File: config.mk
export PLATFORM = asap7
export DESIGN_NAME = guess_game_param
export DESIGN_NICKNAME = d
export VERILOG_FILES = /design/src/rtl/guess_game_param.sv
export SDC_FILE = /design/constraint.sdc
export NUM_CORES = 1
export LEC_CHECK = 0
export ABC_AREA = 1
export ABC_CLOCK_PERIOD_IN_PS = 190
export BUFFER_PORTS_ARGS = -buffer_cell BUFx4_ASAP7_75t_R
export CAP_MARGIN = 20
export CORE_ASPECT_RATIO = 0.9
export CORE_UTILIZATION = 57
export CORNER = BC
export DETAILED_ROUTE_END_ITERATION = 8
export PLACE_DENSITY = 0.83
export SYNTH_ARGS = -nofsm -noshare
export SYNTH_HDL_FRONTEND = slang
export SYNTH_SLANG_ARGS = --single-unit
File: constraint.sdc
# times in ps, capacitances in fF
create_clock -name clk -period 190 [get_ports clk]
set_input_delay 38 -clock clk [delete_from_list [all_inputs] [get_ports clk]]
set_output_delay 38 -clock clk [all_outputs]
set_load 1 [all_outputs]
File: src/rtl/guess_game_param.sv
// ============================================================================
// Module      : guess_game_param
// Description : Number-guessing game core: free-running secret counter,
//               edge-detected guess entry with a bounded attempt budget,
//               registered over/under/equal LEDs and win/lose flags.
//               Optional macro GUESS_RESTART_EN: a press in a terminal state
//               starts a new round.
// Revision    : 1.0 - initial release
// ============================================================================
`default_nettype none

module guess_game_param #(
    parameter int WIDTH     = 8,
    parameter int MAX_TRIES = 8,
    parameter int TW        = $clog2(MAX_TRIES + 1)
) (
    input  logic             clk,
    input  logic             reset,
    input  logic             enter,
    input  logic [WIDTH-1:0] guess,
    output logic [WIDTH-1:0] actual,
    output logic             dp_over,
    output logic             dp_under,
    output logic             dp_equal,
    output logic [TW-1:0]    tries,
    output logic             game_won,
    output logic             game_lost
);

    typedef enum logic [2:0] {
        S_GEN   = 3'd0,
        S_CHECK = 3'd1,
        S_WAIT  = 3'd2,
        S_WON   = 3'd3,
        S_LOST  = 3'd4
    } state_t;

    localparam logic [TW-1:0] LAST_TRY = TW'(MAX_TRIES);

    state_t           state_q, state_d;
    logic [WIDTH-1:0] actual_q, actual_d;
    logic [WIDTH-1:0] guess_q, guess_d;
    logic [TW-1:0]    tries_q, tries_d;
    logic             over_q, over_d;
    logic             under_q, under_d;
    logic             equal_q, equal_d;
    logic             enter_q;
    logic             press;
    logic [TW-1:0]    tries_inc;

    assign press     = enter & ~enter_q;
    assign tries_inc = tries_q + 1'b1;

    // enter_q resets high so a button held through reset release is not a press
    always_ff @(posedge clk or posedge reset) begin
        if (reset) begin
            state_q  <= S_GEN;
            actual_q <= '0;
            guess_q  <= '0;
            tries_q  <= '0;
            over_q   <= 1'b0;
            under_q  <= 1'b0;
            equal_q  <= 1'b0;
            enter_q  <= 1'b1;
        end else begin
            state_q  <= state_d;
            actual_q <= actual_d;
            guess_q  <= guess_d;
            tries_q  <= tries_d;
            over_q   <= over_d;
            under_q  <= under_d;
            equal_q  <= equal_d;
            enter_q  <= enter;
        end
    end

    always_comb begin
        state_d  = state_q;
        actual_d = actual_q;
        guess_d  = guess_q;
        tries_d  = tries_q;
        over_d   = over_q;
        under_d  = under_q;
        equal_d  = equal_q;
        case (state_q)
            S_GEN: begin
                if (press) begin
                    guess_d = guess;
                    state_d = S_CHECK;
                end else begin
                    actual_d = actual_q + 1'b1;
                end
            end
            S_CHECK: begin
                over_d  = (guess_q > actual_q);
                under_d = (guess_q < actual_q);
                equal_d = (guess_q == actual_q);
                tries_d = tries_inc;
                // a correct final guess wins rather than loses
                if (guess_q == actual_q) begin
                    state_d = S_WON;
                end else if (tries_inc == LAST_TRY) begin
                    state_d = S_LOST;
                end else begin
                    state_d = S_WAIT;
                end
            end
            S_WAIT: begin
                if (press) begin
                    guess_d = guess;
                    state_d = S_CHECK;
                end
            end
            S_WON, S_LOST: begin
`ifdef GUESS_RESTART_EN
                // actual is kept; it resumes counting from its held value
                if (press) begin
                    state_d = S_GEN;
                    tries_d = '0;
                    over_d  = 1'b0;
                    under_d = 1'b0;
                    equal_d = 1'b0;
                end
`else
                state_d = state_q;
`endif
            end
            default: begin
                state_d = S_GEN;
            end
        endcase
    end

    assign actual    = actual_q;
    assign dp_over   = over_q;
    assign dp_under  = under_q;
    assign dp_equal  = equal_q;
    assign tries     = tries_q;
    assign game_won  = (state_q == S_WON);
    assign game_lost = (state_q == S_LOST);

endmodule

`default_nettype wire
==> metrics.md, run 1 <==
| Metric | Value |
|---|---|
| Vias in the first global route | `1501` |
| FF+latch count, synth | `27` |
| Fin area | `29.16 sq um` |
| Startpoint types | `flop` |
| TritonCTS Buffers | `3` |
| Post-DR wirelength/cell | `1.446 um` |
| Gpl congestion | `0.4868` |
| Post-detail-place hpwl | `slightly above 300 um` |
| Die area | `approximately 70 sq um` |
| Setup WS post-layout | `5.266 ps` |
| H-tree lvl count | `1` |
| Row count | `21` |
| Placement Cell Area | `28.34 sq um` |
| Dominant cells by area after synthesis | `DFFASRHQNx1, XOR2x2, NAND2x1` |
| Min Tclk post-route | `184.7 ps` |
| Switch Pwr | `around 74 uW` |
| Gate Count Post-Synth | `around 160` |
| Static Leak | `0.01856 uW` |
| Status | `finished, final reports clean` |
| Clk pwr share | `roughly a third` |
| WP buf/inv | `2` |
| ANT nets after route | `0` |
| CTS tree | `built` |
| Reg2reg start | `state_q[2]$_DFFE_PP0P_` |
| Clock Path Buffers | `2` |
| PwrDens | `8967 nW/um^2` |
| Worst flop-to-flop path endpoint | `actual[4]$_DFFE_PP0P_` |
| IO Pins | `28` |
| Die Span Y | `8.019 um` |
| Worst-Skew Late Latency | `37 ps` |
| CTS sink count | `27` |
| Clock-pin slew on the worst setup and hold paths | `32 ps` |
| Yosys cell types | `24` |
| Grt total ovfl | `0` |
| Syn avg cell area | `0.1425 sq um` |
| First-pass GRT wire length | `approximately 660 um` |
| Slowest stage cell, crit path | `DFFASRHQNx1` |
| Initial DRC count | `2` |
| Pre-Repair DR Iteration Count | `3` |
| Largest net degree at the start of global routing | `28` |
| Worst reg-to-reg path cell count | `9` |
| Root buffer cell | `BUFx2` |
| Fill cell count | `193` |
| Worst path cell trace | `INVx1 -> AND3x1 -> BUFx4` |
| Critical path type | `reg2out` |
| Final Hold Fails | `0` |
| P&R area growth vs syn | `27.06%` |
| Drc violations | `0` |
| P_int | `187.3 uW` |
| Routed vias | `1497` |
| WP data required | `152 ps` |
| Worst setup EP type | `output pin` |
| CP delay by family, top | `flip-flops` |
| Top-area cell type share of the netlist area | `44.60%` |
| Sw frac | `approximately 28%` |
| Layout Nets | `approximately 240` |
| Drt total wl | `around 390 um` |
| Sequential cell area fraction in the yosys report | `44.60%` |
| Number of vias per cell | `around 5.6` |
| Overall power | `around 260 uW` |
| Leading area contributor after synthesis | `DFFASRHQNx1` |
| Max IR drop VDD | `3692 uV` |
| Max-slew headroom | `80.80%` |
| # setup viols final | `0` |
| Startpoint of the worst hold path | `enter` |
| Slew @ Worst Pin | `61.44 ps` |
| Worst Path Arrival | `147 ps` |
| Global Route Usage Sum | `7.212%` |
| Max Freq | `5413 MHz` |
| Initial Util | `60.94%` |
| CP max FO | `3` |
| Worst hold endpoint | `enter_q$_DFF_PP1_` |
| Sequential group share of total power | `58.0%` |
| Fraction of layout cells with a size suffix above 1 | `roughly two fifths` |
| Hold Crit Class | `in2reg` |
| Power share of the combinational group | `about 7.2%` |
| Max-Cap Viols | `0` |
| Fin. max-slew vios | `0` |
| Port-buffer cells | `27` |
| N_diodes | `0` |
| Synth warn | `1` |
| Final Core Density | `77.43%` |
| DP Worst Slack | `between 9 and 10 ps` |
| Hold-critical path depth | `2` |
| Setup Skew | `3.220 ps` |
| Die W | `8.688 um` |
| Slowest cell delay on critical path | `51 ps` |
| Synth Cell Area | `22.95 sq um` |
| Reg2Reg Setup Slack | `6 ps` |
| Core Region | `37.66 sq um` |
| Final Cycle Share | `97.23%` |
logic make-up (layout without fill, tap and decap cells):
logic type | Yosys count | in the layout | synth area share, %
AOI/OAI and AO/OA | 23 | 23 | 10.93
xor gates and xnor gates | 17 | 17 | 11.94
adders and majority gates | 2 | 2 | 1.144
buffers and inverters | 32 | 72 | 6.989
DFF | 27 | 27 | 44.60
other | 1 | 27 | 0.1906
and+or+nand+nor | 59 | 59 | 24.21
layer usage:
metal | track usage (%) | wire length [um] | vias to the layer above
M7 | 0 | 0 | -
M6 | 0 | 0 | 0
M5 | 2.304 | 13 | 0
M2 | 15.14 | 136 | 820
M3 | 15.62 | 210 | 73
M4 | 2.040 | 29 | 16
M1 | - | - | 588
synth_stat cells:
master       number
NAND2x1          28
DFFASRHQNx1      27
INVx1            24
XOR2x2           16
NOR2x1           13
OA21x2           10
OAI21x1           8
AND2x2            4
AND3x1            4
AOI21x1           4
INVx2             4
NAND2x2           4
AND4x1            2
MAJx2             2
NOR2x2            2
AO21x1            1
BUFx2             1
BUFx3             1
INVx3             1
INVx4             1
OR2x2             1
OR4x1             1
TIEHIx1           1
XOR2x1            1
power by group through the flow:
stage	logic [uW]	clock network (uW)	registers [uW]
floorplan	8.96	0	157
CTS	18.0	91.8	152
global route	19.8	97.5	152
global placement	17.9	0	157
finish	18.7	91.1	152
detailed placement	18.0	0	157
placed cells by master (no fill, tap or decap), types with 5 or more instances in the layout:
| cell | instances |
|---|---|
| OAI21x1 | 8 |
| INVx1 | 24 |
| OA21x2 | 10 |
| NOR2x1 | 13 |
| DFFASRHQNx1 | 27 |
| NAND2x1 | 28 |
| XOR2x2 | 16 |
| BUFx4 | 26 |
| TIEHIx1 | 27 |
| BUFx3 | 10 |
| BUFx2 | 5 |
worst max-delay path by stage:
stage	slack, ps	endpoint	cells past startpoint	startpoint
floorplan	17	actual[3]$_DFFE_PP0P_	7	state_q[0]$_DFFE_PP0P_
global placement	14	actual[4]$_DFFE_PP0P_	8	state_q[0]$_DFFE_PP0P_
detailed placement	10	actual[4]$_DFFE_PP0P_	8	state_q[0]$_DFFE_PP0P_
CTS	2	game_won	3	state_q[0]$_DFFE_PP0P_
global route	-0.005	actual[4]$_DFFE_PP0P_	9	state_q[2]$_DFFE_PP0P_
finish	5	game_lost	3	state_q[2]$_DFFE_PP0P_
flip-flops by register name, indices dropped and copies added, names as in the netlist:
name      count
dp_under      1
dp_over       1
enter_q       1
actual        8
state_q       3
guess_q       8
tries         4
dp_equal      1
layout make-up:
class	instances	area [sq um]	share of cell area (%)
Multi-Input combinational cell	101	11.07	37.95
Sequential cell	27	10.24	35.10
Timing Repair Buffer	38	3.718	12.75
Inverter	30	1.443	4.950
Tap cell	42	1.225	4.200
Tie cell	27	1.181	4.050
Clock buffer	4	0.2916	1.000
through the flow:
stage	hold WS [ps]	setup TNS, ps	std cells
floorplan	28.03	0	187
global placement	44.90	0	259
detailed placement	44.95	0	259
CTS	1.399	0	265
global route	10.74	-0.004705	269
finish	13.10	0	269
repair_timing:
action,in CTS,in global routing
gates resized for setup,0,1
hold endpoints to repair,0,1
setup endpoints to repair,2,3
setup buffers,2,3
hold buffers,0,1
Note: power is estimated with default switching activity, not from simulation.
==> run 2, diff against run 1 <==
CORE_MARGIN = 3   (was unset)
HOLD_SLACK_MARGIN = 5.0   (was unset)
==> metrics.md, run 2 (synthesized netlist as in run 1, its figures left out) <==
| Metric | Value |
|---|---|
| Startpoint types | `flop` |
| Worst path cell trace | `BUFx3 -> NAND2x2 -> INVx4 -> NAND2x2 -> NOR2x2 -> NAND2x2 -> NOR2x2 -> NAND2x2 -> XOR2x1` |
| Slowest cell delay on critical path | `52 ps (about the same)` |
| WP buf/inv | `2 (unchanged)` |
| Static Leak | `0.01906 uW (+2.7%)` |
| Number of vias per cell | `5.581 (+0.28%)` |
| Hold-critical path depth | `2 (unchanged)` |
| Vias in the first global route | `1462 (-2.6%)` |
| Status | `finished, final reports clean` |
| Layout Nets | `242 (+1.3%)` |
| H-tree lvl count | `1 (unchanged)` |
| N_diodes | `0 (unchanged)` |
| Worst path most repeated cell | `NAND2x2` |
| Worst setup EP type | `flop` |
| Max-slew headroom | `77.67% (-3.1 points)` |
| Drc violations | `0 (unchanged)` |
| # setup viols final | `0 (unchanged)` |
| Worst-Skew Late Latency | `39 ps (about the same)` |
| Placed insts | `259 (unchanged)` |
| DP Worst Slack | `9.040 ps (-0.6789 ps)` |
| First-pass GRT wire length | `683 um (+3.2%)` |
| Routed vias | `1518 (+1.4%)` |
| Clock Path Buffers | `2 (unchanged)` |
| Busiest grt layer | `M3` |
| Final Hold Fails | `0 (unchanged)` |
| M2 usage | `6.346% (-8.8 points)` |
| Setup Skew | `5.041 ps (+1.822 ps)` |
| Initial DRC count | `77 (+75)` |
| Hold Crit Class | `in2reg` |
| Max-Cap Viols | `0 (unchanged)` |
| CP delay by family, top | `simple AND/OR/NAND/NOR gates` |
| Post-detail-place hpwl | `354.2 um (+17%)` |
| Global Route Usage Sum | `3.386% (-3.8 points)` |
| Final Cycle Share | `97.11% (-0.12 points)` |
| Port-buffer cells | `27 (unchanged)` |
| PwrDens | `9965 nW/um^2 (+11%)` |
| Slowest stage cell, crit path | `DFFASRHQNx1` |
| Instance count on the critical path | `9 (+6)` |
| Worst flop-to-flop path endpoint | `actual[4]$_DFFE_PP0P_` |
| Max IR drop VDD | `4166 uV (+13%)` |
| Fraction of layout cells with a size suffix above 1 | `39.13% (+0.80 points)` |
| Largest net degree at the start of global routing | `28 (unchanged)` |
| ANT nets after route | `0 (unchanged)` |
| CTS sink count | `27 (unchanged)` |
| TritonCTS Buffers | `3 (unchanged)` |
| P&R area growth vs syn | `28.91%` |
| Grt total ovfl | `0 (unchanged)` |
| Row count | `21 (unchanged)` |
| WP data required | `216 ps (+64 ps)` |
| M4 Usage GRT | `2.106% (+0.067 points)` |
| Slew @ Worst Pin | `71.44 ps (+10.01 ps)` |
| Reg2Reg Setup Slack | `5 ps (about the same)` |
| Worst reg-to-reg path cell count | `9 (unchanged)` |
| Worst hold endpoint | `enter_q$_DFF_PP1_` |
| Setup_tns | `0 ps (unchanged)` |
| Die area | `152.5 sq um (+120%)` |
| Clock-pin slew on the worst setup and hold paths | `34 ps (+2 ps)` |
| Min Tclk post-route | `184.5 ps (-0.2300 ps)` |
| Most frequent cells in the layout | `NAND2x1, DFFASRHQNx1, TIEHIx1, BUFx4, INVx1` |
| CP max FO | `5 (+2)` |
| Pre-Repair DR Iteration Count | `3 (unchanged)` |
| Die Span Y | `12.02 um (+50%)` |
| Startpoint of the worst hold path | `enter` |
| M3 Use GR | `7.121% (-8.5 points)` |
| Gpl congestion | `0.4854 (-0.29%)` |
| Die W | `12.69 um (+46%)` |
| CTS tree | `built` |
| Reg2reg start | `state_q[2]$_DFFE_PP0P_` |
| Post-DR wirelength/cell | `1.629 um (+13%)` |
| Max Freq | `5420 MHz (+0.12%)` |
| IO Pins | `28 (unchanged)` |
| Critical path type | `reg2reg` |
| Initial Util | `60.94% (unchanged)` |
| Core Region | `37.66 sq um (unchanged)` |
| Drt total wl | `443 um (+14%)` |
| Commonest non-fill, non-tap cell in the layout | `NAND2x1` |
| Root buffer cell | `BUFx2` |
| Worst Path Arrival | `210 ps (+63 ps)` |
| Fin. max-slew vios | `0 (unchanged)` |
| Finished Layout Cells | `272 (+1.1%)` |
| Setup WS post-layout | `5.496 ps (+0.2300 ps)` |
-- run 2: cell count changes in the layout (fill, tap and decap cells not counted), sizes merged --
cell / change
BUF: +3
-- run 2: metal layers --
layer | routed length, um | up-vias
M2 | 160 | 842
M1 | - | 594
M5 | 15 | 0
M4 | 44 | 16
M7 | 0 | -
M6 | 0 | 0
M3 | 223 | 66
-- run 2: how the worst max path moves through the flow --
stage | end | slack, ps | startpoint
floorplan | actual[3]$_DFFE_PP0P_ | 17 | state_q[0]$_DFFE_PP0P_
global route | actual[4]$_DFFE_PP0P_ | -0.08 | state_q[2]$_DFFE_PP0P_
finish | actual[4]$_DFFE_PP0P_ | 5 | state_q[2]$_DFFE_PP0P_
global placement | actual[4]$_DFFE_PP0P_ | 14 | state_q[0]$_DFFE_PP0P_
detailed placement | actual[4]$_DFFE_PP0P_ | 9 | state_q[0]$_DFFE_PP0P_
CTS | game_won | 3 | state_q[0]$_DFFE_PP0P_
-- run 2: repair_timing --
action / in CTS / in global routing
gates resized for setup: 0 / 1
hold buffers: 1 / 0
setup buffers: 2 / 6
endpoints found under the hold margin: 1 / 0
endpoints found under the setup margin: 2 / 2
-- run 2: cell type report --
class	count	area [sq um]
Multi-Input combinational cell	101	11.07
Sequential cell	27	10.24
Fill cell	179	8.077
Timing Repair Buffer	41	3.980
Inverter	30	1.443
Tap cell	42	1.225
Tie cell	27	1.181
Clock buffer	4	0.4520
-- run 2: through the flow --
stage	area [sq um]	hold slack (ps)	total power [uW]	util, %
6_report	29.58	12.38	294.8	78.55
4_1_cts	29.04	12.38	294.1	77.12
5_1_grt	29.58	10.52	301.8	78.55
3_3_place_gp	28.34	44.99	174.6	75.26
2_1_floorplan	24.09	28.03	165.8	-
3_5_place_dp	28.34	45.07	174.8	75.26
-- run 2: report_power, final --
part / switching (uW) / internal, uW
sequential: 0.196 / 152
combinational: 11.4 / 7.38
clock: 66.5 / 57.7
==> run 3, diff against run 2 <==
GPL_TIMING_DRIVEN = 0   (was unset)
==> metrics.md, run 3 (synthesized netlist as in run 1, its figures left out) <==
| Metric | Value |
|---|---|
| P&R area growth vs syn | `26.30%` |
| P_int | `216.3 uW (-0.18%)` |
| Worst path cell trace | `BUFx3 -> NOR2x1 -> NAND2x1 -> NOR2x1 -> AND3x1 -> XOR2x2` |
| CTS sink count | `27 (unchanged)` |
| CTS tree | `built` |
| Initial Util | `60.94% (unchanged)` |
| Fill cell count | `185 (+3.4%)` |
| Critical path type | `reg2reg` |
| ANT nets after route | `0 (unchanged)` |
| M2 wire length | `143 um (-11%)` |
| Core Region | `37.66 sq um (unchanged)` |
| Slew @ Worst Pin | `168.7 ps (+97.22 ps)` |
| Hold Crit Class | `in2reg` |
| Setup_tns | `-0.6982 ps (-0.6982 ps)` |
| Slowest cell delay on critical path | `59 ps (+8 ps)` |
| Worst setup EP type | `flop` |
| Fraction of layout cells with a size suffix above 1 | `37.67% (-1.5 points)` |
| Max-Cap Viols | `0 (unchanged)` |
| Number of vias per cell | `5.604 (+0.41%)` |
| Status | `finished, violations left` |
| Hold WS | `12.19 ps (-0.1901 ps)` |
| Max-slew headroom | `47.29% (-30 points)` |
| Largest net degree at the start of global routing | `28 (unchanged)` |
| Power share of the combinational group | `6.1% (-0.3 points)` |
| Vias in the first global route | `1434 (-1.9%)` |
| Global Route Usage Sum | `3.443% (+0.057 points)` |
| Die Span Y | `12.02 um (unchanged)` |
| Grt total ovfl | `0 (unchanged)` |
| RSZ-0062 raised after global routing | `yes` |
| IO Pins | `28 (unchanged)` |
| Switch Pwr | `76.94 uW (-1.5%)` |
| Clk pwr share | `42.0% (about the same)` |
| Static Leak | `0.01832 uW (-3.9%)` |
| Most frequent cells in the layout | `NAND2x1, DFFASRHQNx1, TIEHIx1, BUFx4, INVx1` |
| Worst-Skew Late Latency | `38 ps (about the same)` |
| Worst Path Arrival | `217 ps (+7 ps)` |
| Port-buffer cells | `27 (unchanged)` |
| Setup WS post-layout | `-0.6982 ps (-6.194 ps)` |
| Die W | `12.69 um (unchanged)` |
| Initial DRC count | `22 (-71%)` |
| Slowest stage cell, crit path | `DFFASRHQNx1` |
| Final Core Density | `76.96% (-1.6 points)` |
| First-pass GRT wire length | `689 um (+0.88%)` |
| Seq. cell area | `10.24 sq um (unchanged)` |
| Fin. max-slew vios | `0 (unchanged)` |
| N_diodes | `0 (unchanged)` |
| Failing checks | `negative setup slack` |
| Final Hold Fails | `0 (unchanged)` |
| Routed vias | `1485 (-2.2%)` |
| Pre-Repair DR Iteration Count | `2 (-1)` |
| Max IR drop VDD | `4445 uV (+6.7%)` |
| Max Freq | `5244 MHz (-3.2%)` |
| Row count | `21 (unchanged)` |
| Min Tclk post-route | `190.7 ps (+6.194 ps)` |
| Wire length on M3 | `214 um (-4.0%)` |
| Post-DR wirelength/cell | `1.611 um (-1.1%)` |
| H-tree lvl count | `1 (unchanged)` |
| WP buf/inv | `1 (-1)` |
| Area of the multi-input gates | `11.07 sq um (unchanged)` |
| Drt total wl | `427 um (-3.6%)` |
| Drc violations | `0 (unchanged)` |
| Clock Path Buffers | `2 (unchanged)` |
| CP max FO | `6 (+1)` |
| Startpoint types | `flop` |
| Worst path most repeated cell | `NOR2x1` |
| WP data required | `217 ps (about the same)` |
| # setup viols final | `1 (+1)` |
| CP delay by family, top | `simple AND/OR/NAND/NOR gates` |
| DR WL M4 | `50 um (+14%)` |
| Commonest non-fill, non-tap cell in the layout | `NAND2x1` |
| PwrDens | `10120 nW/um^2 (+1.5%)` |
| Sequential group share of total power | `51.9% (+0.4 points)` |
| Layout Nets | `235 (-2.9%)` |
| Post-detail-place hpwl | `353 um (-0.34%)` |
| Root buffer cell | `BUFx2` |
| Gpl congestion | `0.5134 (+5.8%)` |
| Final Cycle Share | `100.4% (+3.3 points)` |
| Die area | `152.5 sq um (unchanged)` |
| Setup Skew | `3.206 ps (-1.836 ps)` |
| Sw frac | `26.24% (-0.25 points)` |
| Clock-pin slew on the worst setup and hold paths | `33 ps (about the same)` |
| TritonCTS Buffers | `3 (unchanged)` |
## run 3: changes by cell type in the layout (fill, tap and decap cells not counted), sizes merged
cell / previous run / this run
BUF: 45 / 38
## run 3: repair_timing
action / CTS / global route
hold buffers: 1 / 0
setup buffers: 1 / 3
pin swaps: 1 / 2
gates resized for setup: 1 / 2
endpoints found under the setup margin: 3 / 4
hold endpoints to repair: 1 / 0
## run 3: power groups by stage
stage | clock, uW | sequential [uW] | combinational [uW]
after global placement | 0 | 157 | 17.1
after global routing | 130 | 152 | 19.1
after CTS | 125 | 152 | 17.8
after detailed placement | 0 | 157 | 17.4
after floorplan | 0 | 157 | 8.96
final | 123 | 152 | 18.0
## run 3: worst register-to-register path: cells and delay by family (launching register included)
kind / cells / stage delay [ps]
buffers and inverters: 1 / 21
and+or+nand+nor: 4 / 75
DFF: 1 / 59
xor gates and xnor gates: 1 / 24
## run 3: worst paths after layout
| check | start | endpoint | slack, ps | depth (start not counted) |
|---|---|---|---|---|
| worst min register to register | actual[4]$_DFFE_PP0P_ | actual[4]$_DFFE_PP0P_ | 49 | 1 |
| worst max register to register | state_q[0]$_DFFE_PP0P_ | tries[3]$_DFFE_PP0P_ | -0.7 | 6 |
| worst max-delay path | state_q[0]$_DFFE_PP0P_ | tries[3]$_DFFE_PP0P_ | -0.7 | 6 |
| min in group asynchronous | reset | state_q[2]$_DFFE_PP0P_ | 43 | 2 |
| worst min-delay path | enter | enter_q$_DFF_PP1_ | 12 | 2 |
| max in group asynchronous | reset | enter_q$_DFF_PP1_ | 90 | 2 |
## run 3: through the flow
stage	std cells	setup slack [ps]	cell area, sq um	power [uW]
after global placement	256	9.663	28.07	174.1
after detailed placement	256	4.559	28.07	174.4
after CTS	262	0.5870	28.69	294.6
after global routing	265	-5.715	28.99	301.6
final	265	-0.6982	28.99	293.3
after floorplan	187	17.04	24.09	165.8
## run 3: final cells by class
class                      count  share of cell area [%]
tie                           27                   4.074
buffer                         2                  0.5533
multi-input combinational    101                   38.18
tap                           42                   4.225
sequential                    27                   35.31
timing repair buffer          32                   11.07
inverter                      30                   5.030
clock buffer                   4                   1.559
## run 3: layer usage
metal  share of wire [%]  track usage [%]
M2                    33            6.385
M6                     0                0
M4                    12            2.106
M5                   4.2            1.170
M7                     0                0
M3                    50            7.101
